<file path="config.mk">
export PLATFORM = asap7
export DESIGN_NAME = seq_multiplier
export DESIGN_NICKNAME = d
export VERILOG_FILES = /design/src/rtl/seq_multiplier.sv
export SDC_FILE = /design/constraint.sdc
export NUM_CORES = 1
export LEC_CHECK = 0
export BUFFER_PORTS_ARGS = -buffer_cell BUFx2_ASAP7_75t_R
export CORE_MARGIN = 0.5
export CORE_UTILIZATION = 60
export CORNER = TC
export DETAILED_ROUTE_END_ITERATION = 12
export PLACE_DENSITY = 0.84
export SLEW_MARGIN = 40
export SYNTH_ARGS = -nofsm -noshare
export SYNTH_HDL_FRONTEND = slang
export SYNTH_SLANG_ARGS = --single-unit
</file>
<file path="constraint.sdc">
# times in ps, capacitances in fF
create_clock -name clk -period 690 [get_ports clk]
set_input_delay 34.5 -clock clk [delete_from_list [all_inputs] [get_ports clk]]
set_output_delay 34.5 -clock clk [all_outputs]
set_load 2 [all_outputs]
</file>
<file path="src/rtl/seq_multiplier.sv">
// seq_multiplier: sequential unsigned shift-add multiplier.
//
// Computes P = data_A * data_B over WIDTH iterations using a start/busy/valid
// handshake that matches the team's sequential divider. When either operand
// is zero the operation finishes immediately through a short-cut.
//
// Ports:
//   clk          in   system clock, rising-edge active
//   rst_n        in   asynchronous active-low reset
//   start        in   operation request, accepted in IDLE or DONE
//   data_A       in   multiplicand (WIDTH bits), captured on the accepting edge
//   data_B       in   multiplier (WIDTH bits), captured on the accepting edge
//   busy         out  high while iterating (state CALC)
//   valid        out  one-cycle pulse when a new result is presented (state DONE)
//   answer       out  low WIDTH bits of the product, held until the next result
//   product_full out  full 2*WIDTH-bit product, held until the next result
//   ovf_flag     out  upper WIDTH bits of the product are nonzero
//   zero_flag    out  result came from the zero-operand short-cut
module seq_multiplier #(
  parameter int WIDTH = 10,
  parameter int CNT_W = 4
) (
  input  logic               clk,
  input  logic               rst_n,
  input  logic               start,
  input  logic [WIDTH-1:0]   data_A,
  input  logic [WIDTH-1:0]   data_B,
  output logic               busy,
  output logic               valid,
  output logic [WIDTH-1:0]   answer,
  output logic [2*WIDTH-1:0] product_full,
  output logic               ovf_flag,
  output logic               zero_flag
);

  typedef enum logic [1:0] {
    IDLE,
    CALC,
    DONE
  } state_t;

  localparam logic [CNT_W-1:0] LAST_CNT = CNT_W'(WIDTH - 1);

  state_t             state_q, state_d;
  logic [WIDTH-1:0]   m_q, m_d;
  logic [WIDTH-1:0]   acc_q, acc_d;
  logic [WIDTH-1:0]   q_q, q_d;
  logic [CNT_W-1:0]   cnt_q, cnt_d;
  logic [WIDTH-1:0]   answer_q, answer_d;
  logic [2*WIDTH-1:0] prod_q, prod_d;
  logic               ovf_q, ovf_d;
  logic               zero_q, zero_d;

  logic [WIDTH:0]     sum;
  logic [WIDTH-1:0]   acc_shift;
  logic [WIDTH-1:0]   q_shift;

  // One shift-add step: add the multiplicand when the current multiplier bit
  // is set, then shift the {carry, ACC, Q} chain right by one. The carry out
  // of the add lands in the top of ACC and the low ACC bit moves into Q.
  always_comb begin
    sum       = {1'b0, acc_q} + (q_q[0] ? {1'b0, m_q} : '0);
    acc_shift = sum[WIDTH:1];
    q_shift   = {sum[0], q_q[WIDTH-1:1]};
  end

  // Next-state and datapath control. Start is honoured in IDLE and DONE so
  // that a held start chains operations with only the DONE cycle between
  // them. Result registers are written only on the edge entering DONE.
  always_comb begin
    state_d  = state_q;
    m_d      = m_q;
    acc_d    = acc_q;
    q_d      = q_q;
    cnt_d    = cnt_q;
    answer_d = answer_q;
    prod_d   = prod_q;
    ovf_d    = ovf_q;
    zero_d   = zero_q;

    case (state_q)
      IDLE, DONE: begin
        if (start) begin
          m_d   = data_A;
          q_d   = data_B;
          acc_d = '0;
          cnt_d = '0;
          if ((data_A == '0) || (data_B == '0)) begin
            state_d  = DONE;
            prod_d   = '0;
            answer_d = '0;
            ovf_d    = 1'b0;
            zero_d   = 1'b1;
          end else begin
            state_d = CALC;
          end
        end else begin
          state_d = IDLE;
        end
      end

      CALC: begin
        acc_d = acc_shift;
        q_d   = q_shift;
        cnt_d = cnt_q + 1'b1;
        if (cnt_q == LAST_CNT) begin
          // The final shift completes the product; latch it straight from
          // the shifter so it is visible in the DONE cycle.
          state_d  = DONE;
          prod_d   = {acc_shift, q_shift};
          answer_d = q_shift;
          ovf_d    = |acc_shift;
          zero_d   = 1'b0;
        end
      end

      default: begin
        state_d = IDLE;
      end
    endcase
  end

  // State and datapath registers; reset clears everything immediately so an
  // aborted operation leaves no stale result behind.
  always_ff @(posedge clk or negedge rst_n) begin
    if (!rst_n) begin
      state_q  <= IDLE;
      m_q      <= '0;
      acc_q    <= '0;
      q_q      <= '0;
      cnt_q    <= '0;
      answer_q <= '0;
      prod_q   <= '0;
      ovf_q    <= 1'b0;
      zero_q   <= 1'b0;
    end else begin
      state_q  <= state_d;
      m_q      <= m_d;
      acc_q    <= acc_d;
      q_q      <= q_d;
      cnt_q    <= cnt_d;
      answer_q <= answer_d;
      prod_q   <= prod_d;
      ovf_q    <= ovf_d;
      zero_q   <= zero_d;
    end
  end

  assign busy         = (state_q == CALC);
  assign valid        = (state_q == DONE);
  assign answer       = answer_q;
  assign product_full = prod_q;
  assign ovf_flag     = ovf_q;
  assign zero_flag    = zero_q;

endmodule

</file>
==> results by group, run 1 <==
Detailed routing
  – Routed wire length: 963 um
  – Final ANT Viol Nets: 0
  – Drt drc: 0
  – Detail Route M3 WL: 472 um
  – Detailed-routing iteration count for the pre-antenna-repair pass: 3
  – Per-cell routed wire length: 1.78 um
  – DRT iter0 DRCs: 90
  – Routed via count divided by cell count: 6.91
  – DRT M2 WL: 340 um
  – M4 routed wirelength: 122 um
  – Vias after detailed routing: 3,729

Power
  – Peak VDD IR: 2.29 mV
  – Sequential share of power: 33.1%
  – Clock power share: 13.2%
  – Leakage power total: 0.0409 uW
  – Comb pwr share: 53.7%
  – Power Density: 8960 nW/um2
  – Cell-internal power: 306 uW
  – NetSw: 231 uW
  – Switching power as a share of total power: 43.0%

Layout
  – Ratio of cells with drive above 1 in the final layout: 35.7%
  – Count of nets after finishing: 492
  – Summed area of non-filler cells in the final layout: 60.0 um2
  – Total area of sequential cells: 22.0 um2
  – Total inserted antenna cells: 0
  – Synth-to-Final Area Change: 17.6%
  – Area of the multi-input gates: 24.2 um2
  – Non-filler instance count after layout: 540
  – Number of filler cells placed in the layout: 405

Clock network
  – Sink count of the clock tree: 58
  – Clock network latency to the later pin of the worst-skew pair: 62 ps
  – Buffer cell driving the clock tree root: BUFx2
  – Number of hold buffers added after cts: 19
  – Clock slew seen by the registers of the worst setup and hold paths: 33 ps
  – Post-CTS resize count: 0
  – CTS tree: built
  – Setup fix buffers added after clock tree synthesis: 0
  – Buffer depth of the longest clock path: 2
  – Clock buffer count from CTS: 9
  – Total number of H-tree levels: 3

Critical path
  – Capturing element type of the critical path: register
  – Critical path's largest stage delay: 116 ps
  – Crit path launch: state_q[1]
  – Critical-path cell list: NAND2x1 > INVx1 > AND2x2 > AO21x1 > INVx1 > AND2x2 > AO21x1
  – Worst setup path class: reg -> reg
  – Count of buffer and inverter cells on the critical path: 2
  – Dominant delay contributor by cell family on the critical path: simple AND/OR/NAND/NOR gates
  – Cell type of the slowest stage on the worst timing path: DFFASRHQNx1
  – Arrival time of data at the critical path endpoint: 588 ps
  – Required time of the worst setup path: 734 ps
  – Critical Path Start Type: register
  – Worst reg2reg startpoint: state_q[1]
  – Critical Path Fanout Max: 20

STA
  – Max Transition Viols Final: 0
  – Final setup violation count: 0
  – Period utilisation layout: 78.8%
  – Minimum period implied by the final worst setup slack: 544 ps
  – Relative slew slack: 43.1%
  – Worst hold slack: 5.62 ps
  – Max Clock Freq: 1.84 GHz
  – Final hold viol count: 0
  – Unrepaired setup endpoints after global routing: false
  – Layout Skew: 5.35 ps
  – Worst-margin pin slew: 182 ps
  – Final-layout setup total negative slack: 0 ps

Logic synthesis
  – Synthesized area per cell: 0.144 um2
  – Top-area cell type share of the netlist area: 43.1%
  – Netlist Area Pre-Place: 51.0 um2
  – Register bit total from synthesis: 58
  – Top post-synthesis cells by count: 58 x DFFASRHQNx1, 49 x INVx1, 33 x AO21x1, 27 x NOR2x1, 21 x BUFx2
  – Async set-reset flop share out of synthesis: 100%
  – Most frequently used cell type in the post-synthesis netlist: DFFASRHQNx1
  – Top cell type by total area after synthesis: DFFASRHQNx1
  – Library cells used by synthesis: 32
  – Register area share after synthesis: 43.1%
  – Post-Synthesis Cells: 353
  – Top flip-flop cell by instance count after synthesis: DFFASRHQNx1
  – Cells taking the most area after synthesis: DFFASRHQNx1 43%, AO21x1 5.7%, XNOR2x2 5.3%
  – Yosys Warn Count: 1

Placement
  – Dpl cell area: 57.0 um2
  – Detailed placer's ending HPWL: 699 um
  – Number of port buffers: 56
  – Inst Count DP: 505
  – Final weighted congestion in routability-driven placement: 0.568

Die
  – Die Width: 10.2 um
  – I/O Pins: 57
  – Core box area: 81.3 um2
  – Die outline height: 10.2 um
  – Initial cell density of the core: 62.7%
  – Number of rows in the core area: 33
  – Full die area: 104 um2

Global route
  – Maximum number of pins on one net before global-route repair: 59
  – Global-route wire length before repair: 1.56 mm
  – Remaining global-route overflow: 0
  – Number of global-route vias before repair: 3,260
  – GRT Util Overall: 12.2%

Outcome
  – Outcome: complete, no violations

Job
  – Max-cap viol count: 0

Min path
  – Class of the tightest hold or removal check: in -> async
## flip-flops by register name, indices dropped and copies added, names as in the netlist
signal        cells
product_full     11
acc_q            10
m_q              10
q_q              10
answer            9
cnt_q             4
state_q           2
ovf_flag          1
zero_flag         1
## layout make-up
type                    count  share of cell area (%)
multi-input cells         216                    40.3
repair buffers             77                    9.41
clock buffers              13                    2.19
tie cells                  58                    4.23
clock inverters             3                   0.389
well taps                  66                    3.21
inverters                  49                    3.57
flip-flops and latches     58                    36.7
## cells by family after synthesis
family	after synthesis	share of synthesized area, %
AO/OA/AOI/OAI	90	20.9
adder cells (fa/ha/maj)	9	2.32
flip-flops	58	43.1
other	1	0.0858
XOR/XNOR	25	7.95
buffers and inverters	78	9.38
AND/OR/NAND/NOR	92	16.2
## through the flow
step                setup WS [ps]  total power (uW)  utilization [%]
detailed placement            166               464             70.1
global route                  135               556             73.7
CTS                           162               534             73.7
global placement              180               459             70.1
floorplan                     355               441                -
finish                        146               537             73.7
## path summary, 6_finish.rpt
path | endpoint | slack, ps | cells past startpoint
hold / removal | answer[3] | 6 | 2
setup / recovery | answer[0] | 146 | 7
setup reg to reg | answer[0] | 146 | 7
hold reg to reg | product_full[9] | 58 | 1
min in group clk | m_q[2] | 6 | 3
max in group asynchronous | acc_q[5] | 630 | 2
## metal layers
metal / track usage [%] / part of all wire [%]
M2: 29.9 / 35
M3: 24.1 / 49
M4: 2.85 / 13
M5: 3.08 / 2.9
M6: 0 / 0
M7: 0 / 0
## power by group through the flow
stage / logic [uW] / registers [uW] / clock network (uW)
2_1_floorplan: 281 / 160 / 0
3_3_place_gp: 280 / 180 / 0
3_5_place_dp: 283 / 181 / 0
4_1_cts: 286 / 178 / 71.1
5_1_grt: 300 / 181 / 74.1
6_report: 289 / 178 / 70.8
## layout by cell type, fill, tap and decap left out, drive strengths merged
| cell | instances |
|---|---|
| AND2 | 18 |
| AND3 | 14 |
| AO21 | 33 |
| AO22 | 5 |
| AO221 | 10 |
| AO31 | 2 |
| AO32 | 11 |
| AOI21 | 5 |
| BUF | 90 |
| DFFASRHQN | 58 |
| INV | 52 |
| MAJ | 9 |
| NAND2 | 6 |
| NOR2 | 28 |
| OA21 | 5 |
| OA211 | 3 |
| OA22 | 3 |
| OA31 | 4 |
| OAI21 | 5 |
| OAI22 | 4 |
| OR2 | 9 |
| OR3 | 7 |
| OR4 | 9 |
| OR5 | 1 |
| TIEHI | 58 |
| XNOR2 | 20 |
| XOR2 | 5 |
## worst reg2reg max path: stages, from the launching register on
cell         delay (ps)
DFFASRHQNx1         116
NAND2x1              89
INVx1                60
AND2x2               39
AO21x1               62
INVx1               101
AND2x2               44
AO21x1               16
Note: power is estimated with default switching activity, not from simulation.
==> run 2, diff against run 1 <==
--- a/config.mk
+++ b/config.mk
@@ -5,12 +5,13 @@
 export SDC_FILE = /design/constraint.sdc
 export NUM_CORES = 1
 export LEC_CHECK = 0
+export ABC_AREA = 1
 export BUFFER_PORTS_ARGS = -buffer_cell BUFx2_ASAP7_75t_R
 export CORE_MARGIN = 0.5
-export CORE_UTILIZATION = 60
+export CORE_UTILIZATION = 52
 export CORNER = TC
 export DETAILED_ROUTE_END_ITERATION = 12
-export PLACE_DENSITY = 0.84
+export PLACE_DENSITY = 0.78
 export SLEW_MARGIN = 40
 export SYNTH_ARGS = -nofsm -noshare
 export SYNTH_HDL_FRONTEND = slang
==> constraint.sdc (replaced) <==
# times in ps, capacitances in fF
create_clock -name clk -period 450 [get_ports clk]
set_input_delay 22.5 -clock clk [delete_from_list [all_inputs] [get_ports clk]]
set_output_delay 22.5 -clock clk [all_outputs]
set_load 2 [all_outputs]
==> results by group, run 2 <==
Outcome
  – Outcome: complete, no violations

Placement
  – Detailed placer's ending HPWL: 699 um (about the same)
  – Final weighted congestion in routability-driven placement: 0.585 (+2.9%)
  – Number of port buffers: 56 (unchanged)

Critical path
  – Critical Path Start Type: register
  – RR Endpoint: acc_q[8]
  – Critical Path Fanout Max: 12 (-40%)
  – Capturing element type of the critical path: register
  – Required time of the worst setup path: 495 ps (-239 ps)
  – CP endpoint: acc_q[8]
  – Arrival time of data at the critical path endpoint: 425 ps (-163 ps)
  – Worst setup path class: reg -> reg
  – Worst reg2reg startpoint: q_q[0]
  – Worst Reg-to-Reg Cells: 10 (+3)
  – Crit path launch: q_q[0]
  – Worst-case register-to-register setup slack: 70 ps (-76 ps)

STA
  – Layout Skew: 5.97 ps (+0.615 ps)
  – Final setup violation count: 0 (unchanged)
  – Relative slew slack: 47.1% (+4.1 points)
  – Max Clock Freq: 2.63 GHz (+43%)
  – Period utilisation layout: 84.4% (+5.6 points)
  – Worst-margin pin slew: 169 ps (-13.1 ps)
  – Final hold viol count: 0 (unchanged)
  – Minimum period implied by the final worst setup slack: 380 ps (-164 ps)
  – Final-layout setup total negative slack: 0 ps (unchanged)
  – Max Transition Viols Final: 0 (unchanged)
  – Unrepaired setup endpoints after global routing: false

Clock network
  – Post-CTS resize count: 0 (unchanged)
  – Setup fix buffers added after clock tree synthesis: 0 (unchanged)
  – Buffer cell driving the clock tree root: BUFx2
  – Clock network latency to the later pin of the worst-skew pair: 64 ps (+2 ps)
  – CTS tree: built
  – Buffer depth of the longest clock path: 2 (unchanged)
  – Total number of H-tree levels: 3 (unchanged)
  – Clock buffer count from CTS: 9 (unchanged)
  – Sink count of the clock tree: 58 (unchanged)
  – Clock slew seen by the registers of the worst setup and hold paths: 37 ps (+4 ps)

Layout
  – Most frequent standard cell in the layout excluding fill and tap cells: BUFx2
  – Ratio of cells with drive above 1 in the final layout: 27.5% (-8.2 points)
  – Synth-to-Final Area Change: 25.0%
  – Most frequent cells in the layout: 108 x BUFx2, 69 x INVx1, 58 x DFFASRHQNx1, 58 x TIEHIx1, 48 x NOR2x1
  – Flip-flop count of the largest register, all copies and words added: 11 (unchanged)
  – Count of nets after finishing: 549 (+12%)
  – Total inserted antenna cells: 0 (unchanged)
  – Final Core Density: 66.1% (-7.7 points)

Die
  – I/O Pins: 57 (unchanged)
  – Full die area: 117 um2 (+12%)
  – Die Width: 10.8 um (+6.0%)
  – Die outline height: 10.8 um (+6.0%)
  – Number of rows in the core area: 36 (+9.1%)
  – Core box area: 95.0 um2 (+17%)
  – Initial cell density of the core: 52.9% (-9.8 points)

Detailed routing
  – Detailed-routing iteration count for the pre-antenna-repair pass: 2 (-1)
  – Uppermost signal routing layer after detailed routing: M5
  – Per-cell routed wire length: 1.60 um (-10%)
  – Vias after detailed routing: 3,801 (+1.9%)
  – DRT M2 WL: 345 um (+1.5%)
  – DRT iter0 DRCs: 70 (-22%)
  – M4 routed wirelength: 100 um (-18%)
  – Routed wire length: 964 um (+0.10%)
  – Final ANT Viol Nets: 0 (unchanged)
  – Routed via count divided by cell count: 6.30 (-8.7%)
  – Detail Route M3 WL: 488 um (+3.4%)
  – Drt drc: 0 (unchanged)

Global route
  – Number of global-route vias before repair: 3,572 (+9.6%)
  – GRT Util Overall: 11.0% (-1.2 points)
  – Maximum number of pins on one net before global-route repair: 59 (unchanged)
  – Global-route wire length before repair: 1.59 mm (+1.8%)
  – Remaining global-route overflow: 0 (unchanged)

Logic synthesis
  – Async set-reset flop share out of synthesis: 100% (unchanged)
  – Top cell type by total area after synthesis: DFFASRHQNx1
  – Register bit total from synthesis: 58 (unchanged)
  – Post-Synthesis Cells: 373 (+5.7%)
  – Most frequently used cell type in the post-synthesis netlist: INVx1
  – Top post-synthesis cells by count: 69 x INVx1, 58 x DFFASRHQNx1, 48 x NOR2x1, 40 x AO21x1, 22 x AND3x1
  – Register area share after synthesis: 43.8% (+0.66 points)
  – Top-area cell type share of the netlist area: 43.8% (+0.66 points)
  – Synthesized area per cell: 0.135 um2 (-6.8%)
  – Top flip-flop cell by instance count after synthesis: DFFASRHQNx1
  – Library cells used by synthesis: 33 (+3.1%)
  – Yosys Warn Count: 1 (unchanged)
  – Netlist Area Pre-Place: 50.2 um2 (-1.5%)
  – Cells taking the most area after synthesis: DFFASRHQNx1 44%, NOR2x1 8.4%, AO21x1 7.0%

Power
  – Peak VDD IR: 3.85 mV (+68%)
  – Clock power share: 10.9% (-2.3 points)
  – Sequential share of power: 32.4% (-0.7 points)
  – NetSw: 405 uW (+75%)
  – Leakage power total: 0.0418 uW (+2.2%)
  – Switching power as a share of total power: 46.8% (+3.8 points)
  – Cell-internal power: 460 uW (+50%)
  – Comb pwr share: 56.7% (+3.0 points)
  – Power Density: 13,800 nW/um2 (+54%)

Min path
  – Class of the tightest hold or removal check: in -> reg

Job
  – Max-cap viol count: 0 (unchanged)
## run 2: cell types whose count changed after synthesis, moves of 5 or more
| cell | change |
|---|---|
| AND3x1 | +8 |
| AO32x1 | -5 |
| NOR2x1 | +21 |
| XNOR2x2 | -17 |
| OR2x2 | -8 |
| MAJx2 | -9 |
| AO21x1 | +7 |
| AOI21x1 | +6 |
| INVx1 | +20 |
| NAND2x2 | +5 |
| NAND2x1 | +11 |
| OAI21x1 | +12 |
| AND2x2 | -16 |
## run 2: critical path: stages (launching register included)
cell         delay [ps]
DFFASRHQNx1         104
INVx2                46
AND3x1               41
NOR2x1               16
INVx1                21
NOR2x1               22
AOI21x1              22
OAI21x1              22
XOR2x1               32
NOR2x1               13
AO21x2               20
## run 2: repair_timing
action                                 CTS  global route
hold buffers                            41             3
endpoints found under the hold margin   78            17
setup endpoints to repair                0             0
## run 2: cell families (layout without fill, tap and decap cells)
family | count (synthesis) | after routing | synth area share (%)
compound gates | 98 | 98 | 21.4
xor+xnor | 8 | 8 | 2.58
buf+inv | 93 | 194 | 9.93
flops | 58 | 58 | 43.8
other cells | 1 | 58 | 0.0871
simple gates | 115 | 115 | 22.2
## run 2: metrics by stage
step                      area [um2]  setup slack (ps)  total power [uW]  cells  hold slack, ps
final                           62.8              70.0               865    603            8.12
after global routing            62.8              53.3               899    603            1.41
after CTS                       62.0              69.6               863    598           0.156
after detailed placement        57.5              78.3               763    541            49.4
after global placement          57.5              87.4               758    541            49.2
after floorplan                 52.7               132               696    430            1.34
## run 2: area by class of cell
| class | count | area (um2) |
|---|---|---|
| Clock inverter | 7 | 0.846 |
| Sequential cell | 58 | 22.0 |
| Tie cell | 58 | 2.54 |
| Fill cell | 511 | 32.3 |
| Timing Repair Buffer | 107 | 8.30 |
| Multi-Input combinational cell | 221 | 23.2 |
| Clock buffer | 9 | 0.656 |
| Inverter | 71 | 3.13 |
| Tap cell | 72 | 2.10 |
## run 2: worst min path at each step
stage                    from       end  cells after the start
floorplan               rst_n  acc_q[0]                      0
global placement    data_A[3]    m_q[3]                      2
detailed placement  data_A[2]    m_q[2]                      2
CTS                     rst_n  cnt_q[3]                      2
global route        data_A[1]    m_q[1]                      4
finish              data_A[1]    m_q[1]                      4
## run 2: layer usage
layer | GRT usage [%] | up-vias
M5 | 3.34 | 0
M1 | - | 1460
M3 | 22.9 | 268
M7 | 0 | -
M6 | 0 | 0
M4 | 2.17 | 52
M2 | 25.4 | 2021
## run 2: power groups by stage
stage                     Combinational, uW  Clock, uW  Sequential (uW)
final                                   490       94.4              280
after global routing                    514        100              285
after CTS                               487       95.0              280
after detailed placement                478          0              285
after global placement                  473          0              285
after floorplan                         421          0              274
==> run 3, diff against run 2 <==
--- a/config.mk
+++ b/config.mk
@@ -5,13 +5,13 @@
 export SDC_FILE = /design/constraint.sdc
 export NUM_CORES = 1
 export LEC_CHECK = 0
-export ABC_AREA = 1
+export ABC_AREA = 0
 export BUFFER_PORTS_ARGS = -buffer_cell BUFx2_ASAP7_75t_R
 export CORE_MARGIN = 0.5
-export CORE_UTILIZATION = 52
+export CORE_UTILIZATION = 58
 export CORNER = TC
 export DETAILED_ROUTE_END_ITERATION = 12
-export PLACE_DENSITY = 0.78
+export PLACE_DENSITY = 0.82
 export SLEW_MARGIN = 40
 export SYNTH_ARGS = -nofsm -noshare
 export SYNTH_HDL_FRONTEND = slang
==> constraint.sdc (replaced) <==
# times in ps, capacitances in fF
create_clock -name clk -period 390 [get_ports clk]
set_input_delay 19.5 -clock clk [delete_from_list [all_inputs] [get_ports clk]]
set_output_delay 19.5 -clock clk [all_outputs]
set_load 2 [all_outputs]
==> results by group, run 3 (synthesis gave the netlist of run 1 again) <==
Outcome
  – Outcome: complete, no violations

Clock network
  – CTS tree: built
  – Total number of H-tree levels: 3 (unchanged)
  – Buffer cell driving the clock tree root: BUFx2
  – Clock buffer count from CTS: 9 (unchanged)
  – Buffer depth of the longest clock path: 2 (unchanged)
  – Clock network latency to the later pin of the worst-skew pair: 62 ps (-2 ps)
  – Sink count of the clock tree: 58 (unchanged)
  – Clock slew seen by the registers of the worst setup and hold paths: 36 ps (about the same)

Detailed routing
  – Uppermost signal routing layer after detailed routing: M5
  – DRT M2 WL: 346 um (+0.29%)
  – Detailed-routing iteration count for the pre-antenna-repair pass: 4 (+2)
  – Routed wire length: 978 um (+1.5%)
  – Per-cell routed wire length: 1.72 um (+7.3%)
  – Drt drc: 0 (unchanged)
  – Detail Route M3 WL: 480 um (-1.6%)
  – DRT iter0 DRCs: 139 (+99%)
  – M4 routed wirelength: 124 um (+24%)
  – Routed via count divided by cell count: 6.69 (+6.1%)
  – Final ANT Viol Nets: 0 (unchanged)
  – Vias after detailed routing: 3,812 (+0.29%)

Power
  – Sequential share of power: 31.0% (-1.4 points)
  – Comb pwr share: 56.5% (-0.2 points)
  – Leakage power total: 0.0430 uW (+3.0%)
  – Clock power share: 12.5% (+1.6 points)
  – Switching power as a share of total power: 43.2% (-3.6 points)
  – Power Density: 15,400 nW/um2 (+12%)
  – Overall power consumption: 959 uW (+11%)
  – Peak VDD IR: 5.18 mV (+34%)
  – Cell-internal power: 544 uW (+18%)
  – NetSw: 415 uW (+2.4%)

STA
  – Relative slew slack: 53.6% (+6.5 points)
  – Minimum period implied by the final worst setup slack: 364 ps (-15.9 ps)
  – Layout Skew: 6.01 ps (+0.0407 ps)
  – Max Clock Freq: 2.75 GHz (+4.4%)
  – Worst hold slack: 0.0238 ps (-8.10 ps)
  – Final-layout setup total negative slack: 0 ps (unchanged)
  – Final hold viol count: 0 (unchanged)
  – Period utilisation layout: 93.4% (+8.9 points)
  – Worst-margin pin slew: 148 ps (-20.7 ps)
  – Max Transition Viols Final: 0 (unchanged)
  – Final setup violation count: 0 (unchanged)
  – Unrepaired setup endpoints after global routing: false

Global route
  – Maximum number of pins on one net before global-route repair: 46 (-22%)
  – GRT Util Overall: 11.4% (+0.42 points)
  – Number of global-route vias before repair: 3,366 (-5.8%)
  – Remaining global-route overflow: 0 (unchanged)
  – Global-route wire length before repair: 1.58 mm (-0.19%)

Critical path
  – Critical path's largest stage delay: 64 ps (-40 ps)
  – Worst setup path class: reg -> reg
  – Worst-case register-to-register setup slack: 26 ps (-44 ps)
  – Worst Reg-to-Reg Cells: 9 (-1)
  – RR Endpoint: ovf_flag
  – Dominant delay contributor by cell family on the critical path: compound AO/OA/AOI/OAI gates
  – Required time of the worst setup path: 447 ps (-49 ps)
  – Capturing element type of the critical path: register
  – Number of cells on the critical path: 9 (-1)
  – Worst reg2reg startpoint: q_q[0]
  – Arrival time of data at the critical path endpoint: 421 ps (-5 ps)
  – Critical Path Fanout Max: 26 (+14)
  – Count of buffer and inverter cells on the critical path: 1 (-1)
  – Cell type of the slowest stage on the worst timing path: DFFASRHQNx1
  – Critical-path cell list: BUFx6f > NOR2x2 > XNOR2x1 > AO32x1 > OA211x2 > OA21x2 > OR5x1 > OA31x2 > OR3x1
  – Critical Path Start Type: register

Placement
  – Final weighted congestion in routability-driven placement: 0.557 (-4.8%)
  – Number of port buffers: 56 (unchanged)
  – Detailed placer's ending HPWL: 674 um (-3.7%)
  – Inst Count DP: 511 (-5.5%)
  – Dpl cell area: 57.5 um2 (about the same)

Layout
  – Most frequent standard cell in the layout excluding fill and tap cells: BUFx2
  – Count of nets after finishing: 520 (-5.3%)
  – Non-filler instance count after layout: 570 (-5.5%)
  – Summed area of non-filler cells in the final layout: 62.1 um2 (-1.0%)
  – Flip-flop count of the largest register, all copies and words added: 11 (unchanged)
  – Most frequent cells in the layout: 107 x BUFx2, 58 x DFFASRHQNx1, 58 x TIEHIx1, 49 x INVx1, 33 x AO21x1
  – Number of filler cells placed in the layout: 425 (-17%)
  – Area of the multi-input gates: 24.2 um2 (+4.2%)
  – Synth-to-Final Area Change: 21.8%
  – Total inserted antenna cells: 0 (unchanged)
  – Total area of sequential cells: 22.0 um2 (unchanged)
  – Ratio of cells with drive above 1 in the final layout: 39.2% (+12 points)

Die
  – Core box area: 85.3 um2 (-10%)
  – Full die area: 108 um2 (-8.2%)
  – I/O Pins: 57 (unchanged)
  – Die Width: 10.4 um (-4.2%)
  – Number of rows in the core area: 34 (-5.6%)
  – Die outline height: 10.4 um (-4.2%)
  – Initial cell density of the core: 59.8% (+6.9 points)

Min path
  – Class of the tightest hold or removal check: in -> async

Job
  – Max-cap viol count: 0 (unchanged)
==> run 3: layout make-up <==
type | count | area share, %
clock inverter | 5 | 0.704
tie | 58 | 4.08
timing repair buffer | 105 | 12.6
clock buffer | 11 | 1.67
inverter | 49 | 3.45
multi-input combinational | 216 | 38.9
tap | 68 | 3.19
sequential | 58 | 35.4
==> run 3: what timing repair did <==
item / CTS / global route
hold buffers: 43 / 0
resized for setup: 0 / 0
setup buffers: 0 / 0
endpoints found under the hold margin: 79 / 0
==> run 3: routing by layer <==
metal  up-vias  track usage (%)
M1        1413                -
M2        2072             28.2
M3         288             22.2
M4          39             2.65
M5           0             3.17
M6           0                0
M7           -                0
==> run 3: stage by stage <==
| stage | utilization [%] | worst slack (ps) |
|---|---|---|
| detailed placement | 67.4 | 36.1 |
| finish | 72.8 | 25.9 |
| floorplan | - | 55.3 |
| global placement | 67.4 | 39.6 |
| CTS | 72.8 | 29.8 |
| global route | 72.8 | 19.6 |
==> run 3: power groups by stage <==
stage | Sequential [uW] | Combinational (uW) | Clock [uW]
2_1_floorplan | 283 | 497 | 0
3_3_place_gp | 301 | 522 | 0
3_5_place_dp | 303 | 529 | 0
4_1_cts | 297 | 538 | 120
5_1_grt | 302 | 563 | 126
6_report | 297 | 542 | 120
==> run 3: tightest hold or removal path, delay by kind of cell <==
family / cells / cell delay, ps
buf+inv: 3 / 79
==> run 3: worst max path at each step <==
stage	from	endpoint
after floorplan	q_q[0]	ovf_flag
after global placement	m_q[5]	ovf_flag
after detailed placement	m_q[5]	ovf_flag
after CTS	m_q[5]	ovf_flag
after global routing	m_q[5]	ovf_flag
final	q_q[0]	ovf_flag
